--- src/rtl/arb_pkg.sv ---
// arb_pkg: shared definitions for the 8-way round-robin bus arbiter.
//   N_REQ       - number of requesters
//   SEL_W       - width of the mux select / requester index
//   CNT_W       - width of the grant hold counter
//   arb_state_t - arbiter FSM state
package arb_pkg;

    localparam int unsigned N_REQ = 8;
    localparam int unsigned SEL_W = 3;
    localparam int unsigned CNT_W = 8;

    typedef enum logic {
        IDLE,
        BUSY
    } arb_state_t;

endpackage : arb_pkg

--- src/rtl/rr_pick8.sv ---
// rr_pick8: combinational round-robin selector.
//   req [7:0] in  - request lines
//   ptr [2:0] in  - index with highest priority this round
//   any       out - at least one request is set
//   idx [2:0] out - first set request at or above ptr, wrapping 7 -> 0
module rr_pick8
    import arb_pkg::*;
(
    input  logic [N_REQ-1:0] req,
    input  logic [SEL_W-1:0] ptr,
    output logic             any,
    output logic [SEL_W-1:0] idx
);

    logic [2*N_REQ-1:0] dbl;
    logic [N_REQ-1:0]   rot;
    logic [SEL_W-1:0]   off;
    logic               found;

    always_comb begin
        // Rotate right by ptr so that rot[j] == req[(ptr + j) mod 8].
        dbl   = {req, req} >> ptr;
        rot   = dbl[N_REQ-1:0];
        off   = '0;
        found = 1'b0;
        for (int unsigned i = 0; i < N_REQ; i++) begin
            if (rot[i] && !found) begin
                off   = SEL_W'(i);
                found = 1'b1;
            end
        end
        any = |req;
        // Un-rotate: 3-bit addition wraps naturally modulo 8.
        idx = ptr + off;
    end

endmodule : rr_pick8

--- src/rtl/bus_arbiter8.sv ---
// bus_arbiter8: round-robin arbiter/sequencer driving an 8:1 mux select.
//   clk      in  - rising-edge clock
//   reset_n  in  - asynchronous active-low reset
//   req[7:0] in  - level-sensitive request lines
//   done     in  - owner releases the resource (only honoured while busy)
//   gnt[7:0] out - registered one-hot grant, zero when idle
//   sel[2:0] out - registered index of the granted requester (holds after release)
//   busy     out - registered, high while a grant is held
//   timeout  out - registered one-cycle pulse after a watchdog release
// Parameter MAX_HOLD (2..255): maximum grant length in cycles.
module bus_arbiter8
    import arb_pkg::*;
#(
    parameter int unsigned MAX_HOLD = 16
) (
    input  logic             clk,
    input  logic             reset_n,
    input  logic [N_REQ-1:0] req,
    input  logic             done,
    output logic [N_REQ-1:0] gnt,
    output logic [SEL_W-1:0] sel,
    output logic             busy,
    output logic             timeout
);

    localparam logic [CNT_W-1:0] CNT_LAST = CNT_W'(MAX_HOLD - 1);

    arb_state_t       state;
    logic [SEL_W-1:0] ptr;
    logic [CNT_W-1:0] cnt;
    logic             pick_any;
    logic [SEL_W-1:0] pick_idx;

    rr_pick8 u_pick (
        .req (req),
        .ptr (ptr),
        .any (pick_any),
        .idx (pick_idx)
    );

    always_ff @(posedge clk or negedge reset_n) begin
        if (!reset_n) begin
            state   <= IDLE;
            ptr     <= '0;
            cnt     <= '0;
            gnt     <= '0;
            sel     <= '0;
            busy    <= 1'b0;
            timeout <= 1'b0;
        end else begin
            timeout <= 1'b0;
            case (state)
                IDLE: begin
                    if (pick_any) begin
                        gnt   <= N_REQ'(1) << pick_idx;
                        sel   <= pick_idx;
                        busy  <= 1'b1;
                        cnt   <= '0;
                        state <= BUSY;
                    end
                end
                BUSY: begin
                    if (cnt != '1) begin
                        cnt <= cnt + 1'b1;
                    end
                    // done takes precedence over the watchdog on the same cycle.
                    if (done || (cnt == CNT_LAST)) begin
                        gnt     <= '0;
                        busy    <= 1'b0;
                        ptr     <= sel + 1'b1;
                        timeout <= !done;
                        state   <= IDLE;
                    end
                end
                default: state <= IDLE;
            endcase
        end
    end

endmodule : bus_arbiter8

--- config.mk ---
export PLATFORM = ihp-sg13g2
export DESIGN_NAME = bus_arbiter8
export DESIGN_NICKNAME = d
export VERILOG_FILES = /design/src/rtl/arb_pkg.sv /design/src/rtl/rr_pick8.sv /design/src/rtl/bus_arbiter8.sv
export SDC_FILE = /design/constraint.sdc
export NUM_CORES = 1
export LEC_CHECK = 0
export BUFFER_PORTS_ARGS = -buffer_cell sg13g2_buf_4
export CORE_ASPECT_RATIO = 0.7
export CORE_MARGIN = 20
export CORE_UTILIZATION = 45
export CTS_BUF_LIST = sg13g2_buf_4
export CTS_CLUSTER_SIZE = 5
export DETAILED_ROUTE_END_ITERATION = 10
export HOLD_SLACK_MARGIN = 0.1
export PLACE_DENSITY = 0.75
export SLEW_MARGIN = 20
export SYNTH_ARGS = -nofsm -noshare
export SYNTH_HDL_FRONTEND = slang
export SYNTH_SLANG_ARGS = --single-unit
--- constraint.sdc ---
create_clock -name clk -period 4.05 [get_ports clk]
set_input_delay 1.0125 -clock clk [delete_from_list [all_inputs] [get_ports clk]]
set_output_delay 1.0125 -clock clk [all_outputs]
set_load 0.01 [all_outputs]
==> flow_summary.yaml, run 1 <==
route:
  drc: 0
  via_count: 1601
  vias_per_cell: 6.353
  final_antenna_net_count: 0
  dr.first_iter.drc_count: 62
  routedWlPerCell_microns: 22.06
  wirelength_mm: 5.558
  first_pass_iters: 4
floorplanning:
  die_h_microns: 110.3
  num_rows: 17
  core_sq_um: 6416
  well_tap_count: 0
  io-pin-count: 24
  dieArea_sq_um: 15480
  die_x_microns: 140.4
  start_util: 0.4949
sta:
  max_slew_margin: 0.8651
  clock.fmax_mhz: 395.5
  setup_viol: 0
  slew_viol_final: 0
  post-route-period-util: 0.6243
  hold_viol_final: 0
  fin_ws_ps: 1522
  skew_ps: 3.562
  fin_setup_tns_ps: 0
  worst_slew_pin_slew_ps: 338.4
  rsz0062_at_grt: "false"
  drv_fanout: 0
  fin_crit_ps: 2528
synth:
  ys_warn_count: 1
  synth_seq_cells: 25
  synth_mux_area_frac: 0.07200
  yosys.area.top_type: "dfrbpq_1"
  synth_xor_area_frac: 0.03657
  netlist_area_sq_um: 3175
  synth_comb_area_leader: "simple AND/OR/NAND/NOR gates"
  synthCells: 214
  avgSynthCellArea_sq_um: 14.84
  yosys.cell_types.count: 33
  synth_fp_nets: 225
  yosys.area_share.simple: 0.2429
  synthTopCellsByArea: "dfrbpq_1 (39%), o21ai_1 (11%), nand2_1 (5.7%), nor2_1 (4.3%), a21oi_1 (4.0%)"
  synth.yosys.seq_area_share: 0.3857
  synth_compound_area_frac: 0.2102
  synth_top_flop_cell: "dfrbpq_1"
  synth_top_area_frac: 0.3857
clock_tree:
  cts.clk_slew.worst_paths_ps: 50
  insertion_delay_ps: 190
  ctsResizeCount: 0
  cts_tree: "done"
  ctsHoldBuffers: 0
  cts_setup_buffers: 0
  cts_buffers: 5
  htree_levels: 2
  clockRootBuffer: "buf_4"
  clock_path_buffers: 2
  cts.sinks: 25
final_layout:
  nNetsFinal: 262
  instances_no_fill: 252
  drive_above_1_share: 0.1587
  most-common-layout-cells: "o21ai_1 (37), buf_4 (28), nand2_1 (25), dfrbpq_1 (25), nor2_1 (19)"
  final_design_area_no_fill_sq_um: 3593
  n_antenna_cell: 0
  final_common_cell: "o21ai_1"
  syn2layout_area_growth_pct: 13.14
worst_setup_path:
  cpMostUsedCell: "o21ai_1"
  path_cells: "buf_4 -> nor2_1 -> mux2_1 -> mux4_1 -> nand2_1 -> a221oi_1 -> a22oi_1 -> o21ai_1 -> xor2_1 -> o21ai_1"
  cp.arrival_ps: 2590
  worst_setup_path_start_kind: "input pin"
  worst-path-buf-inv: 1
  crit_path_end_kind: "flop"
  worstPathMaxFanout: 8
  worstSetupPathType: "in2reg"
  cp.required_ps: 4120
  crit_path_max_incr_delay_ps: 300
  critical_path.slowest_cell: "a221oi_1"
  cpLargestDelayFamily: "compound AO/OA/AOI/OAI gates"
place:
  dpl_cell_area_sq_um: 3504
  dp_slack_ps: 1369
  dp_hpwl_mm: 4.484
  place_congestion: 0.4834
  dp_cells: 244
  portBuffers: 23
power_and_ir_drop:
  power_density_nw_per_um2: 273.7
  ir_drop_uv: 2519
  p_leak_nw: 192.9
job:
  maxCapViolations: 0
global_routing:
  grt_pass1_wl_mm: 9.518
  first_global_vias: 1695
  grt.total_usage: 0.05165
  grt_max_degree: 9
  grt_overflow: 0
  grt_antenna_before_repair: 0
min_path:
  hold_class: "reg2reg"
run_status:
  status: "completed"
==> per-layer routing <==
layer,wire [microns],vias to the layer above,global-route usage
Metal5,0,-,0
Metal4,41,0,0
Metal3,2670,15,0.09122
Metal2,2845,727,0.1183
Metal1,-,859,-
==> power by group <==
part / total, W / internal (W) / switching [W]
Sequential: 0.000461 / 0.000423 / 0.0000382
Clock: 0.000100 / 0.0000478 / 0.0000523
Combinational: 0.000422 / 0.000197 / 0.000225
Total: 0.000983 / 0.000668 / 0.000315
==> worst paths after layout <==
kind	from	to	slack, ps	cells after the start
worst max-delay path	req[4]	sel[2]	1520	10
worst min-delay path	gnt[3]	gnt[3]	290	2
worst max register to register	ptr[1]	sel[2]	1640	12
worst min register to register	gnt[3]	gnt[3]	290	2
max in group asynchronous	reset_n	cnt[0]	2540	3
min in group asynchronous	reset_n	cnt[3]	1020	1
==> logic make-up after synthesis <==
kind of cell	Yosys count
buf+inv	17
mux	9
flops	25
xor+xnor	8
simple gates	88
compound gates	67
==> synthesized netlist by cell type (6+ instances only) <==
cell type	instances
o21ai_1	37
dfrbpq_1	25
nand2_1	25
nor2_1	19
a21oi_1	14
inv_1	9
nor2b_1	8
nand2b_1	6
nor3_1	6
xnor2_1	6
==> registers in the layout (all words and copies together), names as in the netlist <==
signal and cells:
sel 3, cnt 8, timeout 1, busy 1
gnt 8, ptr 3, state 1
==> through the flow <==
step	util	hold slack (ps)	power, W
after floorplan	-	272.2	0.0007762
after global placement	0.5461	278.3	0.0008816
after detailed placement	0.5461	279.7	0.0008841
after CTS	0.5600	294.3	0.0009854
after global routing	0.5600	322.7	0.001045
final	0.5600	291.2	0.0009831
==> worst reg2reg max path: cells and delay by family (launching register included) <==
family	cells	stage delay, ps
AOI/OAI and AO/OA	4	720
xor gates and xnor gates	1	250
buffers and inverters	4	630
DFF	1	210
muxes	2	400
and+or+nand+nor	1	70
==> layout make-up <==
cell class / count / area (sq um)
Fill cell: 369 / 2823
Multi-Input combinational cell: 172 / 1784
Sequential cell: 25 / 1225
Timing Repair Buffer: 35 / 420.9
Inverter: 12 / 74.39
Clock buffer: 5 / 72.58
Clock inverter: 3 / 16.33
No activity file was read; power rests on OpenSTA's default activity.
==> inputs of run 2 (changes only) <==
ABC_AREA = 1   (was not set)
PLACE_DENSITY = 0.78   (was 0.75)
clock period = 2.1 ns   (was 4.05 ns; I/O delays follow)
==> flow_summary.yaml, run 2 <==
final_layout:
  regArea_sq_um: 1225
  nFillCells: 374
  reg_top3: "cnt x8, gnt x8"
  nNetsFinal: 282
  instances_no_fill: 272
  drive_above_1_share: 0.2390
  final_design_area_no_fill_sq_um: 3464
  most-common-layout-cells: "nand2_1 (82), nand3_1 (29), buf_4 (28)"
  syn2layout_area_growth_pct: 12.69
  n_antenna_cell: 0
  final_common_cell: "nand2_1"
  multiInputGateArea_sq_um: 1629
floorplanning:
  core_sq_um: 6323
  io-pin-count: 24
  die_h_microns: 109.1
  start_util: 0.4861
  well_tap_count: 0
  die_x_microns: 138.8
  dieArea_sq_um: 15150
  num_rows: 17
global_routing:
  grt_util_metal3: 0.09198
  first_global_vias: 1660
  grt_busiest_layer: "Metal2"
  grt_pass1_wl_mm: 9.547
  grt.total_usage: 0.05310
  use_metal2: 0.1241
  grt_max_degree: 9
  grt_antenna_before_repair: 0
  grt_use_metal4: 0
  grt_overflow: 0
place:
  place_congestion: 0.4707
  dp_cells: 264
  portBuffers: 23
  dp_slack_ps: 279.2
  dpl_cell_area_sq_um: 3375
  dp_hpwl_mm: 4.496
worst_setup_path:
  cp.required_ps: 2180
  worstPathMaxFanout: 8
  cp-startpoint: "ptr[0]"
  cp.arrival_ps: 1830
  reg2reg_depth: 17
  rr_endpoint: "sel[2]"
  cpLargestDelayFamily: "simple AND/OR/NAND/NOR gates"
  crit_path_end_kind: "flop"
  critical_path.slowest_cell: "dfrbpq_1"
  worst-path-buf-inv: 1
  cpMostUsedCell: "nand2_1"
  reg2reg_slack_ps: 350
  r2r-start: "ptr[0]"
  worst_setup_path_start_kind: "flop"
  crit_path_max_incr_delay_ps: 240
  path_cells: "buf_1 -> nand2_1 -> nand3_1 -> nand2_1 -> nand2_1 -> nand2_1 -> nand2_1 -> nand2_1 -> nand2b_2 -> nand3_1 -> nand2_2 -> nand2_2 -> nand2_2 -> nand2_1 -> nand2_2 -> nand2_1 -> nand2_1"
  worstSetupPathType: "reg2reg"
route:
  wirelength_mm: 5.347
  final_antenna_net_count: 0
  drc: 0
  first_pass_iters: 4
  via_count: 1557
  dr.first_iter.drc_count: 38
  routedWlPerCell_microns: 19.66
  vias_per_cell: 5.724
power_and_ir_drop:
  power_density_nw_per_um2: 660.4
  ir_drop_uv: 3155
  p_leak_nw: 193.7
sta:
  fin_crit_ps: 1750
  rsz0062_at_grt: "false"
  fin_hold_ws_ps: 300.2
  post-route-period-util: 0.8335
  hold_viol_final: 0
  worst_slew_pin_slew_ps: 302.5
  skew_ps: 2.699
  max_slew_margin: 0.8794
  drv_fanout: 0
  fin_ws_ps: 349.6
  fin_setup_tns_ps: 0
  setup_viol: 0
  clock.fmax_mhz: 571.3
  slew_viol_final: 0
synth:
  avgSynthCellArea_sq_um: 13.02
  synth_top_area_frac: 0.3985
  synthTopCellsByArea: "dfrbpq_1 (40%), nand2_1 (19%), nand3_1 (8.6%), nand2_2 (7.8%), a21oi_1 (3.0%)"
  synth_fp_nets: 247
  yosys.cell_types.count: 25
  synth_common_cells: "nand2_1 (82), nand3_1 (29), dfrbpq_1 (25)"
  synth_top_flop_cell: "dfrbpq_1"
  ys_warn_count: 1
  synth.most_common_cell: "nand2_1"
  synth_seq_cells: 25
  netlist_area_sq_um: 3074
  synthCells: 236
  yosys.area.top_type: "dfrbpq_1"
  synth.yosys.seq_area_share: 0.3985
clock_tree:
  htree_levels: 2
  cts.sinks: 25
  insertion_delay_ps: 200
  cts_setup_buffers: 0
  cts_tree: "done"
  ctsResizeCount: 0
  clockRootBuffer: "buf_4"
  cts.clk_slew.worst_paths_ps: 50
  cts_buffers: 5
  ctsHoldBuffers: 0
  clock_path_buffers: 2
job:
  maxCapViolations: 0
min_path:
  holdPathStages: 2
  hold_class: "reg2reg"
  whs_endpoint: "gnt[5]"
  min_from: "gnt[5]"
run_status:
  status: "completed"
[run 2: cell types whose count changed in the layout (fill, tap and decap cells not counted), sizes merged, moves of 7 or more]
cell / change
nor2b: -8
o21ai: -28
inv: +7
nand3: +26
nand2: +79
[run 2: cells by family (layout without fill, tap and decap cells)]
group	count (synthesis)	after routing	synth area share
AOI/OAI and AO/OA	25	25	0.08085
xor gates and xnor gates	2	2	0.009445
buffers and inverters	24	60	0.07143
DFF	25	25	0.3985
and+or+nand+nor	160	160	0.4398
[run 2: worst max path at each step]
stage | endpoint | cells after the start
after CTS | sel[2] | 17
after global routing | sel[2] | 17
final | sel[2] | 17
after detailed placement | sel[2] | 17
after global placement | gnt[3] | 14
after floorplan | gnt[5] | 13
[run 2: power by group]
group	switching (W)	internal (W)	total, W
clock network	0.000102	0.0000922	0.000195
logic	0.000716	0.000432	0.00115
registers	0.0000830	0.000862	0.000945
[run 2: through the flow]
step | util | total power, W
final | 0.5478 | 0.002287
after global routing | 0.5478 | 0.002478
after CTS | 0.5478 | 0.002293
after detailed placement | 0.5337 | 0.002100
after global placement | 0.5337 | 0.002069
after floorplan | - | 0.001835
[run 2: area by class of cell]
class,count,share of cell area
clock buffer,5,0.02095
clock inverter,3,0.004715
inverter,19,0.03300
multi-input combinational,187,0.4704
sequential,25,0.3536
timing repair buffer,33,0.1173
[run 2: layer usage]
layer | part of all wire | up-vias | wire, microns
Metal1 | - | 851 | -
Metal2 | 0.50 | 700 | 2682
Metal3 | 0.49 | 6 | 2626
Metal4 | 0.0069 | 0 | 37
Metal5 | 0 | - | 0
[run 2: worst register-to-register path: cells and delay by family (launching register included)]
kind,cells,stage delay [ps]
AND/OR/NAND/NOR,16,1170
buffers and inverters,1,240
flip-flops,1,240
==> inputs of run 3 (changes only) <==
PLACE_DENSITY = 0.75   (was 0.78)
clock period = 1.8 ns   (was 2.1 ns; I/O delays follow)
==> flow_summary.yaml, run 3 (synthesized netlist as in run 2, its figures left out) <==
final_layout:
  nNetsFinal: 283
  final_common_cell: "nand2_1"
  n_antenna_cell: 0
  syn2layout_area_growth_pct: 13.40
  most-common-layout-cells: "nand2_1 (82), nand3_1 (29), buf_4 (29)"
  nFillCells: 368
  fin_util: 0.5512
  drive_above_1_share: 0.2527
  reg_top3: "cnt x8, gnt x8"
worst_setup_path:
  cpLargestDelayFamily: "simple AND/OR/NAND/NOR gates"
  cpMostUsedCell: "nand2_2"
  worstPathMaxFanout: 8
  crit_path_end_kind: "flop"
  cp.required_ps: 1880
  crit_path_max_incr_delay_ps: 240
  worst-path-buf-inv: 2
  worstSetupPathType: "reg2reg"
  cp.arrival_ps: 1680
  worst_setup_path_start_kind: "flop"
  critical_path.slowest_cell: "dfrbpq_1"
  path_cells: "buf_1 -> nand3_1 -> nand2_1 -> nor2_1 -> a21oi_2 -> nand2_2 -> inv_1 -> nand3_1 -> nand2_2 -> nand2_2 -> nand2_2 -> nand2_1 -> nand2_2 -> nand2_1 -> nand2_1"
route:
  top_layer_used: "Metal4"
  drc: 0
  dr_wl_metal4_microns: 22
  first_pass_iters: 4
  final_antenna_net_count: 0
  via_count: 1570
  metal2_length_mm: 2.644
  dr.first_iter.drc_count: 64
  routedWlPerCell_microns: 19.77
  route.metal3.wl_mm: 2.729
  vias_per_cell: 5.751
  wirelength_mm: 5.396
floorplanning:
  io-pin-count: 24
  die_x_microns: 138.8
  dieArea_sq_um: 15150
  core_sq_um: 6323
  well_tap_count: 0
  num_rows: 17
  die_h_microns: 109.1
  start_util: 0.4861
sta:
  slew_viol_final: 0
  worst_slew_pin_slew_ps: 341.0
  fin_ws_ps: 198.4
  post-route-period-util: 0.8898
  fin_hold_ws_ps: 297.1
  fin_setup_tns_ps: 0
  setup_viol: 0
  clock.fmax_mhz: 624.4
  skew_ps: 5.240
  hold_viol_final: 0
  fin_crit_ps: 1602
  drv_fanout: 0
  rsz0062_at_grt: "false"
  max_slew_margin: 0.8640
global_routing:
  grt_max_degree: 9
  grt_pass1_wl_mm: 9.302
  first_global_vias: 1662
  grt_antenna_before_repair: 0
  grt_overflow: 0
  grt.total_usage: 0.05125
job:
  maxCapViolations: 0
clock_tree:
  cts_buffers: 5
  htree_levels: 2
  cts.sinks: 25
  clockRootBuffer: "buf_4"
  cts_tree: "done"
  insertion_delay_ps: 200
  cts.clk_slew.worst_paths_ps: 50
  clock_path_buffers: 2
  ctsHoldBuffers: 0
run_status:
  status: "completed"
power_and_ir_drop:
  p_leak_nw: 194.7
  ir_drop_uv: 8023
  power_density_nw_per_um2: 775.0
  total_power_w: 0.002701
place:
  place_congestion: 0.4825
  dp_slack_ps: 112.5
  portBuffers: 23
  dp_hpwl_mm: 4.334
min_path:
  hold_class: "reg2reg"
==> run 3: routing by layer <==
layer   global-route usage  vias to the layer above
Metal1                   -                      850
Metal2              0.1146                      712
Metal3             0.09267                        8
Metal4                   0                        0
Metal5                   0                        -
==> run 3: report_power, final <==
group	internal (W)	switching [W]	total [W]
clock	0.000108	0.000129	0.000237
sequential	0.00101	0.0000994	0.00111
combinational	0.000518	0.000840	0.00136
==> run 3: worst register-to-register path, stage by stage, from the launching register on <==
cell and delay, ps:
dfrbpq_1 240, buf_1 190, nand3_1 160, nand2_1 70, nor2_1 50, a21oi_2 90
nand2_2 70, inv_1 70, nand3_1 100, nand2_2 70, nand2_2 100, nand2_2 50
nand2_1 60, nand2_2 70, nand2_1 60, nand2_1 30
==> run 3: through the flow <==
stage          cell area [sq um]  std cells
2_1_floorplan               3074        236
3_3_place_gp                3378        264
3_5_place_dp                3378        264
4_1_cts                     3467        272
5_1_grt                     3485        273
6_report                    3485        273
==> run 3: repair_timing <==
item | 4_1_cts | 5_1_grt
gates resized for setup | 0 | 3
setup buffers | 0 | 1
endpoints found under the setup margin | 0 | 9
==> run 3: cell type report <==
class,count,area (sq um),area share
Sequential cell,25,1227,0.3519
Clock inverter,3,16.33,0.004685
Multi-Input combinational cell,187,1633,0.4685
Inverter,19,114.3,0.03280
Clock buffer,5,72.58,0.02082
Timing Repair Buffer,34,422.8,0.1213
==> run 3: final timing paths <==
check	cells past startpoint	to	slack, ps	from
setup reg to reg	15	gnt[7]	200	ptr[1]
hold reg to reg	2	gnt[3]	300	gnt[3]
setup / recovery	15	gnt[7]	200	ptr[1]
max in group asynchronous	3	gnt[2]	920	reset_n
min in group asynchronous	1	cnt[3]	460	reset_n
hold / removal	2	gnt[3]	300	gnt[3]
